$ cat src/rtl/mc_ring_op.sv
// ---------------------------------------------------------------------------
// mc_ring_op
// Multi-cycle operator for the datapath operator pool. A start loads the two
// operands into a DEPTH-entry rotating register ring. The ring then rotates
// for LATENCY cycles. On the last rotation, ring entries 0 and 1 are combined
// under the mode that was latched at start.
//
// Optional build macro: MC_RING_SATURATE_EN
//    When defined, add and sub operate on signed two's complement values and
//    clamp to the signed range instead of wrapping.
//
// Ports:
//    CLK_I     clock, every state update happens on its rising edge
//    RST_I     asynchronous active-high reset
//    EN_I      global enable; while low, every register holds
//    START_I   operation request, honoured only when READY_O=1 and EN_I=1
//    MODE_I    00 add, 01 sub (r0-r1), 10 xor, 11 pass r0; latched on start
//    OP_A_I    operand A
//    OP_B_I    operand B
//    READY_O   high in IDLE or DONE (new start may be accepted)
//    BUSY_O    high while the ring is rotating (RUN)
//    VALID_O   high while a finished result is presented (DONE)
//    RESULT_O  registered result; holds until the next result is written
// ---------------------------------------------------------------------------
module mc_ring_op #(
   parameter int DATA_WIDTH = 32,
   parameter int DEPTH      = 3,
   parameter int LATENCY    = 3
) (
   input  logic                  CLK_I,
   input  logic                  RST_I,
   input  logic                  EN_I,
   input  logic                  START_I,
   input  logic [1:0]            MODE_I,
   input  logic [DATA_WIDTH-1:0] OP_A_I,
   input  logic [DATA_WIDTH-1:0] OP_B_I,
   output logic                  READY_O,
   output logic                  BUSY_O,
   output logic                  VALID_O,
   output logic [DATA_WIDTH-1:0] RESULT_O
);

   localparam int CNT_W = $clog2(LATENCY + 1);

   typedef enum logic [1:0] {
      IDLE = 2'd0,
      RUN  = 2'd1,
      DONE = 2'd2
   } state_t;

   state_t                state_q;
   state_t                state_d;
   logic [DATA_WIDTH-1:0] ring_q [DEPTH];
   logic [CNT_W-1:0]      cnt_q;
   logic [1:0]            mode_q;
   logic [DATA_WIDTH-1:0] result_q;
   logic [DATA_WIDTH-1:0] op_result;
   logic                  last_rot;
   logic                  accept;

   // The rotation that brings the count to LATENCY is the final one.
   assign last_rot = (cnt_q == CNT_W'(LATENCY - 1));
   assign accept   = EN_I && START_I && (state_q != RUN);

`ifdef MC_RING_SATURATE_EN
   // Clamp a sign-extended (DATA_WIDTH+1)-bit sum/difference to the signed
   // range. Overflow shows up as the two top bits disagreeing; the extra top
   // bit then carries the true sign and picks the clamp direction.
   function automatic logic [DATA_WIDTH-1:0] sat_clamp(input logic [DATA_WIDTH:0] s);
      if (s[DATA_WIDTH] != s[DATA_WIDTH-1]) begin
         sat_clamp = s[DATA_WIDTH] ? {1'b1, {(DATA_WIDTH-1){1'b0}}}
                                   : {1'b0, {(DATA_WIDTH-1){1'b1}}};
      end else begin
         sat_clamp = s[DATA_WIDTH-1:0];
      end
   endfunction

   logic [DATA_WIDTH:0] sum_ext;
   logic [DATA_WIDTH:0] diff_ext;
`endif

   // Result combiner. The result is captured on the final rotation edge, so it
   // works on the pre-rotation entries 1 and 2, which become entries 0 and 1
   // after that same edge.
   always_comb begin
      op_result = '0;
`ifdef MC_RING_SATURATE_EN
      sum_ext  = {ring_q[1][DATA_WIDTH-1], ring_q[1]} + {ring_q[2][DATA_WIDTH-1], ring_q[2]};
      diff_ext = {ring_q[1][DATA_WIDTH-1], ring_q[1]} - {ring_q[2][DATA_WIDTH-1], ring_q[2]};
`endif
      case (mode_q)
`ifdef MC_RING_SATURATE_EN
         2'b00: op_result = sat_clamp(sum_ext);
         2'b01: op_result = sat_clamp(diff_ext);
`else
         2'b00: op_result = ring_q[1] + ring_q[2];
         2'b01: op_result = ring_q[1] - ring_q[2];
`endif
         2'b10: op_result = ring_q[1] ^ ring_q[2];
         2'b11: op_result = ring_q[1];
      endcase
   end

   // State register. Reset aborts any operation in flight immediately.
   always_ff @(posedge CLK_I or posedge RST_I) begin
      if (RST_I) begin
         state_q <= IDLE;
      end else if (EN_I) begin
         state_q <= state_d;
      end
   end

   // Next-state logic. Starts that arrive during RUN are dropped, not queued;
   // a start seen in DONE immediately begins the next operation.
   always_comb begin
      state_d = state_q;
      if (EN_I) begin
         case (state_q)
            IDLE, DONE: if (START_I) state_d = RUN;
            RUN:        if (last_rot) state_d = DONE;
            default:    state_d = IDLE;
         endcase
      end
   end

   // Handshake outputs are decoded from the state register only, so BUSY_O
   // and VALID_O change only on a clock edge or on reset.
   always_comb begin
      READY_O = (state_q == IDLE) || (state_q == DONE);
      BUSY_O  = (state_q == RUN);
      VALID_O = (state_q == DONE);
   end

   // Datapath: ring load on accepted start, rotation and counting during RUN,
   // and result capture on the final rotation. Entries beyond index 2 load as
   // zero so the ring contents are fully defined for any DEPTH.
   always_ff @(posedge CLK_I or posedge RST_I) begin
      if (RST_I) begin
         for (int i = 0; i < DEPTH; i++) ring_q[i] <= '0;
         cnt_q    <= '0;
         mode_q   <= 2'b00;
         result_q <= '0;
      end else if (EN_I) begin
         if (accept) begin
            for (int i = 0; i < DEPTH; i++) ring_q[i] <= '0;
            ring_q[1] <= OP_A_I;
            ring_q[2] <= OP_B_I;
            cnt_q     <= '0;
            mode_q    <= MODE_I;
         end else if (state_q == RUN) begin
            for (int i = 0; i < DEPTH - 1; i++) ring_q[i] <= ring_q[i+1];
            ring_q[DEPTH-1] <= ring_q[0];
            cnt_q <= cnt_q + 1'b1;
            if (last_rot) result_q <= op_result;
         end
      end
   end

   assign RESULT_O = result_q;

endmodule

$ cat config.mk
export PLATFORM = ihp-sg13g2
export DESIGN_NAME = mc_ring_op
export DESIGN_NICKNAME = d
export VERILOG_FILES = /design/src/rtl/mc_ring_op.sv
export SDC_FILE = /design/constraint.sdc
export NUM_CORES = 1
export LEC_CHECK = 0
export ABC_AREA = 1
export BUFFER_PORTS_ARGS = -buffer_cell sg13g2_buf_2
export CORE_UTILIZATION = 40
export CTS_BUF_LIST = sg13g2_buf_8
export DETAILED_ROUTE_END_ITERATION = 10
export PLACE_DENSITY = 0.58
export SLEW_MARGIN = 40
export SYNTH_ARGS = -nofsm -noshare
export SYNTH_HDL_FRONTEND = slang
export SYNTH_SLANG_ARGS = --single-unit
$ cat constraint.sdc
create_clock -name CLK_I -period 3.7 [get_ports CLK_I]
set_input_delay 0.74 -clock CLK_I [delete_from_list [all_inputs] [get_ports CLK_I]]
set_output_delay 0.74 -clock CLK_I [all_outputs]
set_load 0.02 [all_outputs]
# After elaboration in Yosys (flattened, before gate mapping)

Index checks and enable logic that the tools add are counted.

Add/sub/neg operators: 3
Equality and inequality tests: 9
Multiplexer cells: 8
Bitwise gates (word level): 2
Reductions and logical operators: 11

Operator list:

| operator            | count |
|---|---|
| $mux 96             | 2 |
| $pmux 32 s4         | 1 |
| $add 32x32->32      | 1 |
| $sub 32x32->32      | 1 |
| $xor 32x32->32      | 1 |
| $eq 2x2->1 const B  | 4 |
| $mux 2              | 4 |
| $eq 2x1->1 const B  | 2 |
| $logic_not 2->1     | 2 |
| $ne 2x1->1 const B  | 2 |
| $pmux 2 s2          | 1 |
| $reduce_and 2->1    | 2 |
| $reduce_and 4->1    | 1 |
| $reduce_and 3->1    | 1 |
| $add 2x1->2 const B | 1 |
| $logic_and 1x1->1   | 2 |
| $ne 2x2->1 const B  | 1 |
| $reduce_bool 2->1   | 1 |
| $reduce_or 2->1     | 1 |
| $logic_or 1x1->1    | 1 |
| $not 1->1           | 1 |

Register bits: 134
Input port bits: 70
Output and inout bits: 35
Word-level logic and storage cells: 40

# Logic depth before layout (Yosys ltp)

Gate-level depths: netlist (run 1).

Word-level depth: 4
Mapped depth: 39
Mapped depth without buffers: 39

# Worst setup path before layout (run 1)

Ideal clock, no wire load.

Path kind: flip-flop to flip-flop
From: reg mode_q[1]
To: reg result_q[28], in the netlist RESULT_O[28]
Setup time: 0.121 ns
Arrival: 2.794 ns
Data required time: 3.579 ns
Slack: 0.785 ns
Cell stages (with the launch flop): 38
Buffers on the path: 0
Clock period less this slack: 2.915 ns
Cell sequence: dfrbpq_1 inv_16 nand2_2 nand3_1 a21oi_1 a21oi_2 nand2_2 nand3_1 nand2_1 nand2_1 nand2_1 a21oi_2 or2_2 nand2_2 nand3_1 nand2_1 nand3_1 nand2_2 (+2 left out) nand3_1 nand2_1 nand3_1 nand2_2 nand3_1 nand2_2 nand3_1 nand2_1 nand3_1 nand2_1 nand3_1 nand2_2 nand3_1 nand2_1 nand2_1 xor2_1 nand2_2 a21oi_2

RTL lines:

| what                   | RTL line | text |
|---|---|---|
| from (decl)            | 55       | `logic [1:0] mode_q;` |
| from (signal assigned) | 141      | `mode_q <= 2'b00;` |
| from (signal assigned) | 149      | `mode_q <= MODE_I;` |
| to (signal assigned)   | 154      | `if (last_rot) result_q <= op_result;` |
| to (decl)              | 56       | `logic [DATA_WIDTH-1:0] result_q;` |

# Worst setup path after layout (run 1)

From: reg ring_q[2] in the netlist's numbering
To: reg result_q[31], in the netlist RESULT_O[31]

Longest elaborated chain between the ends: 2
Elaborated cells between the ends (all ways): 3
Those cells by class: 2 x add/sub; 1 x mux

Ends and longest elaborated chain:

| what                                             | RTL line | text |
|---|---|---|
| from (decl)                                      | 53       | `logic [DATA_WIDTH-1:0] ring_q [DEPTH];` |
| from (signal, indexed assignment)                | 152      | `ring_q[DEPTH-1] <= ring_q[0];` |
| $sub 32x32->32 or $add 32x32->32 (tied branches) | 97, 96   |  |
| $pmux 32 s4 *                                    | 91       | `case (mode_q)` |

Mark *: on every way between the ends. The rest lies on a longest branch, timed or not.
A chain may end at the register's enable or synchronous reset.

==> impl_metrics.py, run 1 <==
metrics = {
    "worst_setup_path": {
        "arrival_ps": 3620,
        "crit_fanout": 5,
        "crit_slowest_cell": "dfrbpq_2",
        "crit_type": "reg -> reg",
        "crit_path_start_kind": "flop",
        "critPathMaxStageDelay_ps": 210,
        "timing.critical_path.mode_cell": "nand2_2",
        "required_ps": 3890,
        "cp-end-kind": "flop",
    },
    "cells_and_area": {
        "synthToLayoutAreaGrowth_pct": 17.0,
        "ff_latch_area_um2": 6570,
        "final_area_um2": 17600,
        "nNetsFinal": 1395,
        "drive_gt1_share_pct": 17.3,
        "final_common_cell": "inv_1",
        "antenna_cells": 0,
        "stdcell_count": 1329,
        "final_cell_mix": "inv_1 (143), dfrbpq_1 (130), o21ai_1 (130)",
        "multi_input_area_um2": 7110,
        "nFillCells": 2260,
    },
    "synth": {
        "synth_area_um2": 15100,
        "ys_seq_area_share_pct": 43.6,
        "synth.mux.area_fraction_pct": 0,
        "synthDominantCellAreaShare_pct": 43.6,
        "synth_nets": 1176,
        "yosysTopAreaCell": "dfrbpq_1",
        "yosys.area_share.simple_pct": 24.2,
        "synth_comb_area_leader": "simple AND/OR/NAND/NOR gates",
        "yosys_register_bits": 134,
        "synth_compound_area_share_pct": 19.0,
        "synth.avg_cell_area_um2": 13.6,
        "ys_top_cells_by_area": "dfrbpq_1 (44%), o21ai_1 (7.8%), a22oi_1 (6.6%)",
        "synth-xor-area-share_pct": 3.86,
        "synthCells": 1106,
        "synth_cell_type_count": 33,
        "synth_warnings": 1,
    },
    "timing": {
        "skew_ps": 12.0,
        "fmax_mhz": 291,
        "fin_ws_ps": 268,
        "setup_violations": 0,
        "relSlewSlack_pct": 73.0,
        "worst_pin_slew_ps": 677,
        "finalMaxSlewViolations": 0,
        "min_period_over_period_pct": 92.8,
        "min_period_ps": 3430,
        "finalHoldViolCount": 0,
        "tns_ps": 0,
        "fanout_violations": 1,
    },
    "global_routing": {
        "grt_usage_pct": 8.53,
        "grt_overflow": 0,
        "busiest_layer": "Metal2",
        "antenna_found_initial": 0,
        "grt_pass1_wl_mm": 51.8,
        "use_metal3_pct": 14.9,
        "grt_pass1_vias": 8007,
        "grt_max_degree": 17,
        "grtUsagemetal2_pct": 19.6,
        "metal4_usage_pct": 0,
    },
    "run_status": {
        "status": "finished, violations left",
        "failed_checks": "fanout limit",
    },
    "cts": {
        "cts.sinks": 134,
        "cts-root-buf": "buf_8",
        "cts-buffers-inserted": 49,
        "cts_max_level": 5,
        "cts_tree": "done",
        "clk_path_buf_depth": 3,
        "clkTransAtPathRegs_ps": 30,
        "clk_latency_ps": 310,
        "hold_buffers": 0,
    },
    "floorplanning": {
        "die_h_um": 229,
        "dieArea_um2": 52400,
        "rows": 50,
        "nWellTaps": 0,
        "start_util_pct": 41.2,
        "core_um2": 36600,
        "die_w_um": 229,
        "ioPinCount": 105,
    },
    "drt": {
        "antenna_left": 0,
        "route.detailed.drc": 0,
        "metal4WireLength_um": 743,
        "drt_iter0_markers": 360,
        "metal3_length_mm": 16.0,
        "post_drt_wl_per_cell_um": 25.3,
        "wirelength_mm": 33.6,
        "routed_via_density": 5.92,
        "wl_metal2_mm": 16.8,
        "dr.pass1.iters": 4,
        "via_count": 7871,
    },
    "place": {
        "gp_congestion": 0.499,
        "placed_cell_area_um2": 16300,
        "port_buffers": 104,
        "dp_hpwl_mm": 26.0,
        "post-place-ws_ps": 250,
        "placedCellCount": 1257,
    },
    "min_path": {
        "hp-class": "reg -> reg",
    },
    "power_and_ir_drop": {
        "total_power_w": 0.00803,
        "powerDensity_nw_per_um2": 456,
        "p_leak_nw": 1270,
        "vdd_drop_max_mv": 7.91,
    },
    "flow_run": {
        "max-cap-violations": 0,
    },
}
[critical path: cells and delay by family, from the launching register on]
kind,cells,cell delay [ps]
compound gates,1,70
xor+xnor,1,100
buf+inv,3,170
flops,1,210
simple gates,33,2770
[logic make-up (layout without fill, tap and decap cells)]
kind of cell,after synthesis,count (layout)
AND/OR/NAND/NOR,429,429
AO/OA/AOI/OAI,293,293
buffers and inverters,210,433
flip-flops,134,134
XOR/XNOR,40,40
[layout make-up]
type | count | share of cell area (%)
repair buffers | 224 | 10.3
inverters | 154 | 5.21
multi-input cells | 762 | 40.4
clock inverters | 6 | 0.185
clock buffers | 49 | 6.56
flip-flops and latches | 134 | 37.3
[cells in the mapped netlist (all sizes together)]
master / instances
a21oi: 68
nand3: 37
nand4: 2
nand2b: 26
nand2: 139
buf: 56
inv: 154
and2: 3
dfrbpq: 134
xor2: 3
xnor2: 37
a21o: 4
nand3b: 22
nor2b: 33
nor3: 35
or2: 1
a22oi: 91
o21ai: 130
nor2: 131
[stage by stage]
stage	hold slack, ps	utilization (%)
6_report	282	48.2
5_1_grt	295	48.2
4_1_cts	286	47.7
3_5_place_dp	279	44.5
3_3_place_gp	276	44.5
2_1_floorplan	266	-
[registers in the layout (all words and copies together), names as in the netlist]
signal and count:
state_q 2, RESULT_O 32, ring_q 96, mode_q 2, cnt_q 2
[final timing paths]
| check | startpoint | slack (ps) | endpoint | cells past startpoint |
|---|---|---|---|---|
| worst max-delay path | ring_q[2] | 270 | RESULT_O[31] | 38 |
| worst min-delay path | ring_q[69] | 280 | ring_q[69] | 2 |
| worst max register to register | ring_q[2] | 270 | RESULT_O[31] | 38 |
| worst min register to register | ring_q[69] | 280 | ring_q[69] | 2 |
| max in group asynchronous | RST_I | 2050 | ring_q[4] | 5 |
| min in group asynchronous | RST_I | 880 | ring_q[80] | 2 |
[per-layer routing]
metal	part of all wire, %	vias up
Metal5	0	-
Metal1	-	4208
Metal3	48	117
Metal2	50	3546
Metal4	2.2	0
[timing repair]
action,4_1_cts,5_1_grt
gates resized for setup,0,10
hold endpoints to repair,0,0
setup buffers,0,17
setup endpoints to repair,0,4
[power by group]
group / internal, W / switching (W)
combinational: 0.00134 / 0.00213
sequential: 0.00284 / 0.000254
clock: 0.000972 / 0.000487
Note: power is estimated with default switching activity, not from simulation.
==> run 2: changes to the inputs <==
- CORE_MARGIN: default -> 20
- HOLD_SLACK_MARGIN: default -> 0.06
- PLACE_DENSITY: 0.58 -> 0.6
- clock period: 3.7 -> 3 ns (I/O delays scaled with it)
==> run 2 against run 1 <==
Flip-flop and latch count unchanged. Final area rose by 9.3%. Non-clock buffer count is 205 higher. Die area is 4.4% higher. Core utilization rose by 4.5 points. Maximum frequency is 2.5% higher. The run ends with fanout limit, setup timing unresolved. Via count up 9.2%. Power rose by 38%. Count of clock-buffer cells in the layout unchanged. Largest power group unchanged. Clock power increased by 23%. Global-route usage grew 0.31 points. Largest cell class unchanged.
==> impl_metrics.py, run 2 (synthesized netlist as in run 1, its figures left out) <==
metrics = {
    "drt": {
        "antenna_left": 0,
        "via_count": 8597,
        "drt_iter0_markers": 385,
        "route.detailed.drc": 0,
        "dr.pass1.iters": 4,
        "routed_via_density": 5.60,
        "post_drt_wl_per_cell_um": 23.3,
        "wirelength_mm": 35.7,
    },
    "timing": {
        "finalMaxSlewViolations": 0,
        "fmax_mhz": 299,
        "worst_pin_slew_ps": 432,
        "finalHoldViolCount": 0,
        "min_period_over_period_pct": 112,
        "setup_violations": 12,
        "min_period_ps": 3350,
        "fin_ws_ps": -347,
        "skew_ps": 7.87,
        "fanout_violations": 1,
        "rsz0062_at_grt": "yes",
        "relSlewSlack_pct": 82.8,
    },
    "cts": {
        "cts_tree": "done",
        "cts_max_level": 5,
        "cts.sinks": 134,
        "cts-root-buf": "buf_8",
        "clkTransAtPathRegs_ps": 20,
        "clk_latency_ps": 310,
        "cts-buffers-inserted": 49,
        "clk_path_buf_depth": 3,
    },
    "cells_and_area": {
        "final_cell_mix": "buf_1 (309), inv_1 (139), dfrbpq_1 (132)",
        "nNetsFinal": 1600,
        "regMostFlops": "ring_q",
        "nFillCells": 2206,
        "final_area_um2": 19200,
        "final_common_cell": "buf_1",
        "largest_register_ffs": 96,
        "ff_latch_area_um2": 6570,
        "multi_input_area_um2": 7180,
        "drive_gt1_share_pct": 17.1,
        "synthToLayoutAreaGrowth_pct": 27.8,
        "antenna_cells": 0,
        "stdcell_count": 1534,
    },
    "global_routing": {
        "antenna_found_initial": 0,
        "grt_pass1_vias": 8896,
        "metal4_usage_pct": 0,
        "busiest_layer": "Metal2",
        "use_metal3_pct": 14.5,
        "grt_overflow": 0,
        "grtUsagemetal2_pct": 21.6,
        "grt_usage_pct": 8.84,
        "grt_max_degree": 17,
        "grt_pass1_wl_mm": 57.1,
    },
    "place": {
        "placed_cell_area_um2": 17300,
        "port_buffers": 104,
        "post-place-ws_ps": -272,
        "gp_congestion": 0.498,
        "dp_hpwl_mm": 27.0,
        "placedCellCount": 1395,
    },
    "flow_run": {
        "max-cap-violations": 0,
    },
    "min_path": {
        "hp-class": "reg -> reg",
    },
    "floorplanning": {
        "start_util_pct": 41.2,
        "rows": 50,
        "die_h_um": 234,
        "dieArea_um2": 54800,
        "core_um2": 36600,
        "nWellTaps": 0,
        "ioPinCount": 105,
        "die_w_um": 234,
    },
    "power_and_ir_drop": {
        "p_leak_nw": 1180,
        "powerDensity_nw_per_um2": 577,
        "vdd_drop_max_mv": 14.1,
    },
    "worst_setup_path": {
        "critPathMaxStageDelay_ps": 200,
        "cp-end-kind": "flop",
        "critPathBufInv": 6,
        "timing.critical_path.mode_cell": "nand2_2",
        "crit_slowest_cell": "dfrbpq_2",
        "crit_fanout": 3,
        "arrival_ps": 3530,
        "crit_path_start_kind": "flop",
        "critPathTopFamily": "simple AND/OR/NAND/NOR gates",
        "required_ps": 3180,
        "crit_type": "reg -> reg",
    },
    "run_status": {
        "status": "finished, violations left",
        "failed_checks": "fanout limit, setup timing",
    },
}
-- run 2: cell types whose count changed in the layout (fill, tap and decap cells not counted), moves of 6 or more --
cell	change
nand2_1	-6
a21oi_2	+6
a21oi_1	-6
nand2_2	+6
buf_2	+11
buf_1	+191
-- run 2: through the flow --
step / hold slack [ps] / total power, W / utilization (%) / setup TNS, ps
final: 283 / 0.0111 / 52.6 / -2360
after global routing: 296 / 0.0120 / 52.6 / -6940
after CTS: 286 / 0.0112 / 53.1 / -2610
after detailed placement: 279 / 0.00862 / 47.4 / -1120
after global placement: 278 / 0.00856 / 47.4 / -843
after floorplan: 266 / 0.00696 / - / 0
-- run 2: worst paths after layout --
check	from	end	slack, ps	depth (start not counted)
max in group asynchronous	RST_I	RESULT_O[0]	1660	5
worst min register to register	ring_q[89]	ring_q[89]	280	2
min in group asynchronous	RST_I	ring_q[82]	600	2
worst max register to register	ring_q[2]	RESULT_O[31]	-350	37
worst max-delay path	ring_q[2]	RESULT_O[31]	-350	37
worst min-delay path	ring_q[89]	ring_q[89]	280	2
-- run 2: power breakdown --
part	internal [W]	switching [W]	total (W)
combinational	0.00243	0.00307	0.00550
clock	0.00120	0.000603	0.00180
sequential	0.00350	0.000302	0.00380
total	0.00713	0.00398	0.0111
-- run 2: timing repair --
item / 4_1_cts / 5_1_grt
setup buffers: 123 / 20
pin swaps: 13 / 32
gates resized for setup: 9 / 26
setup endpoints to repair: 9 / 18
hold buffers: 0 / 0
-- run 2: area by class of cell --
cell class,count,share of cell area [%]
inverters,154,4.81
flip-flops and latches,134,34.1
clock buffers,49,6.01
repair buffers,429,17.5
clock inverters,6,0.170
multi-input cells,762,37.3
-- run 2: worst register-to-register path, delay by kind of cell (launching register included) --
kind / cells / stage delay, ps
compound gates: 2 / 180
xor+xnor: 1 / 100
buf+inv: 6 / 420
flops: 1 / 200
simple gates: 28 / 2330
-- run 2: routing by layer --
layer,vias to the layer above,share of wire (%),routed length (um)
Metal5,-,0,0
Metal3,125,45,16000
Metal4,0,1.8,648
Metal2,3847,53,19100
Metal1,4625,-,-
==> run 3: changes to the inputs <==
--- a/config.mk
+++ b/config.mk
@@ -14,4 +14,5 @@
 export HOLD_SLACK_MARGIN = 0.06
 export PLACE_DENSITY = 0.6
+export REMOVE_ABC_BUFFERS = 1
 export SLEW_MARGIN = 40
 export SYNTH_ARGS = -nofsm -noshare
==> constraint.sdc (replaced) <==
create_clock -name CLK_I -period 3 [get_ports CLK_I]
set_input_delay 0.3 -clock CLK_I [delete_from_list [all_inputs] [get_ports CLK_I]]
set_output_delay 0.3 -clock CLK_I [all_outputs]
set_load 0.02 [all_outputs]
==> run 3 against run 2 <==
The flow still finishes with violations (fanout limit, setup timing). Worst hold slack worse by 94 ps. Cell count increased by 2.6%. Routed wire length up 4.4%. Non-clock buffer count is 40 higher. Power increased by 3.7%. Critical path depth rose by 5. Critical endpoint is now RESULT_O[11]. Largest cell class unchanged.
==> impl_metrics.py, run 3 (synthesized netlist as in run 1, its figures left out) <==
metrics = {
    "run_status": {
        "status": "finished, violations left",
        "failed_checks": "fanout limit, setup timing",
    },
    "worst_setup_path": {
        "crit_path_start_kind": "flop",
        "timing.critical_path.mode_cell": "buf_1",
        "crit_slowest_cell": "dfrbpq_2",
        "crit_fanout": 2,
        "r2r_start": "ring_q[2]",
        "setup.worst_path.end": "RESULT_O[11]",
        "critPathMaxStageDelay_ps": 200,
        "crit_type": "reg -> reg",
        "startpoint": "ring_q[2]",
        "path_depth": 42,
        "cp-end-kind": "flop",
        "r2r-end": "RESULT_O[11]",
        "ff2ff_path_depth": 42,
        "ff2ff_setup_slack_ps": -580,
        "arrival_ps": 3750,
        "critPathTopFamily": "buffers and inverters",
        "critPathBufInv": 28,
        "required_ps": 3170,
    },
    "cells_and_area": {
        "synthToLayoutAreaGrowth_pct": 29.9,
        "multi_input_area_um2": 7220,
        "final_cell_mix": "buf_1 (347), inv_1 (142), dfrbpq_1 (131)",
        "nNetsFinal": 1640,
        "regMostFlops": "ring_q",
        "largest_register_ffs": 96,
        "drive_gt1_share_pct": 17.2,
        "antenna_cells": 0,
        "final_common_cell": "buf_1",
        "ff_latch_area_um2": 6570,
        "nFillCells": 2172,
    },
    "global_routing": {
        "grt_usage_pct": 9.01,
        "grt_overflow": 0,
        "grt_pass1_wl_mm": 57.9,
        "grt_pass1_vias": 8729,
        "antenna_found_initial": 0,
        "grt_max_degree": 17,
    },
    "place": {
        "port_buffers": 104,
        "gp_congestion": 0.497,
        "dp_hpwl_mm": 26.7,
        "post-place-ws_ps": -346,
    },
    "drt": {
        "metal3_length_mm": 16.1,
        "routed_via_density": 5.69,
        "wirelength_mm": 37.3,
        "drt_iter0_markers": 456,
        "highest_layer": "Metal5",
        "metal4WireLength_mm": 1.72,
        "wl_metal2_mm": 19.5,
        "route.detailed.drc": 0,
        "via_count": 8958,
        "antenna_left": 0,
        "post_drt_wl_per_cell_um": 23.7,
        "dr.pass1.iters": 5,
    },
    "cts": {
        "clk_path_buf_depth": 3,
        "cts-buffers-inserted": 49,
        "clk_latency_ps": 320,
        "cts.sinks": 134,
        "cts-root-buf": "buf_8",
        "clkTransAtPathRegs_ps": 30,
        "hold_buffers": 0,
        "cts_tree": "done",
        "cts_max_level": 5,
    },
    "power_and_ir_drop": {
        "vdd_drop_max_mv": 10.6,
        "total_power_w": 0.0115,
        "p_leak_nw": 1170,
        "powerDensity_nw_per_um2": 589,
    },
    "timing": {
        "worst_pin_slew_ps": 458,
        "min_period_ps": 3580,
        "relSlewSlack_pct": 81.7,
        "fin_ws_ps": -577,
        "skew_ps": 21.5,
        "setup_violations": 13,
        "fanout_violations": 1,
        "min_period_over_period_pct": 119,
        "finalHoldViolCount": 0,
        "finalMaxSlewViolations": 0,
        "rsz0062_at_grt": "yes",
        "fmax_mhz": 280,
    },
    "floorplanning": {
        "ioPinCount": 105,
        "core_um2": 36600,
        "rows": 50,
        "die_h_um": 234,
        "die_w_um": 234,
        "start_util_pct": 41.2,
        "dieArea_um2": 54800,
        "nWellTaps": 0,
    },
    "min_path": {
        "hp-class": "in -> reg",
    },
    "flow_run": {
        "max-cap-violations": 0,
    },
}
run 3: cell types whose count changed in the layout (fill, tap and decap cells not counted), sizes merged:
cell | before | now
buf | 478 | 518
run 3: power breakdown:
group	internal [W]	total (W)	switching, W
clock	0.00120	0.00182	0.000619
sequential	0.00350	0.00382	0.000322
combinational	0.00265	0.00588	0.00323
run 3: metal layers:
metal | GRT usage, % | vias to the layer above
Metal1 | - | 4708
Metal2 | 22.5 | 3962
Metal3 | 14.2 | 284
Metal4 | 0.256 | 4
Metal5 | 0 | -
run 3: worst reg2reg max path, delay by kind of cell, from the launching register on:
family	cells	stage delay (ps)
compound gates	2	180
buf+inv	28	1900
flops	1	200
xor+xnor	1	160
simple gates	11	960
run 3: repair_timing:
| action | 4_1_cts | 5_1_grt |
|---|---|---|
| pin swaps | 22 | 29 |
| gates resized for setup | 19 | 30 |
| setup buffers | 145 | 55 |
| setup endpoints to repair | 8 | 17 |
run 3: worst min-delay path by stage:
stage          startpoint         end  slack [ps]  depth (start not counted)
2_1_floorplan  ring_q[64]  ring_q[64]         270                          2
3_3_place_gp   ring_q[73]  ring_q[73]         280                          2
3_5_place_dp   ring_q[70]  ring_q[70]         280                          2
4_1_cts         MODE_I[1]   mode_q[1]         170                          3
5_1_grt        OP_A_I[12]  ring_q[44]         130                          3
6_report       OP_A_I[12]  ring_q[44]         190                          3
run 3: layout make-up:
class | instances | share of cell area (%)
sequential | 134 | 33.6
clock inverter | 6 | 0.167
clock buffer | 49 | 5.91
multi-input combinational | 762 | 36.9
timing repair buffer | 469 | 18.7
inverter | 154 | 4.70
run 3: through the flow:
step / hold WS, ps / util [%] / instances / TNS, ps / instance area (um2)
3_3_place_gp: 277 / 47.3 / 1395 / -985 / 17300
4_1_cts: 174 / 53.5 / 1593 / -2440 / 19600
2_1_floorplan: 266 / - / 1050 / -33490 / 14600
5_1_grt: 132 / 53.5 / 1574 / -9410 / 19600
6_report: 189 / 53.5 / 1574 / -5020 / 19600
3_5_place_dp: 280 / 47.3 / 1395 / -1550 / 17300
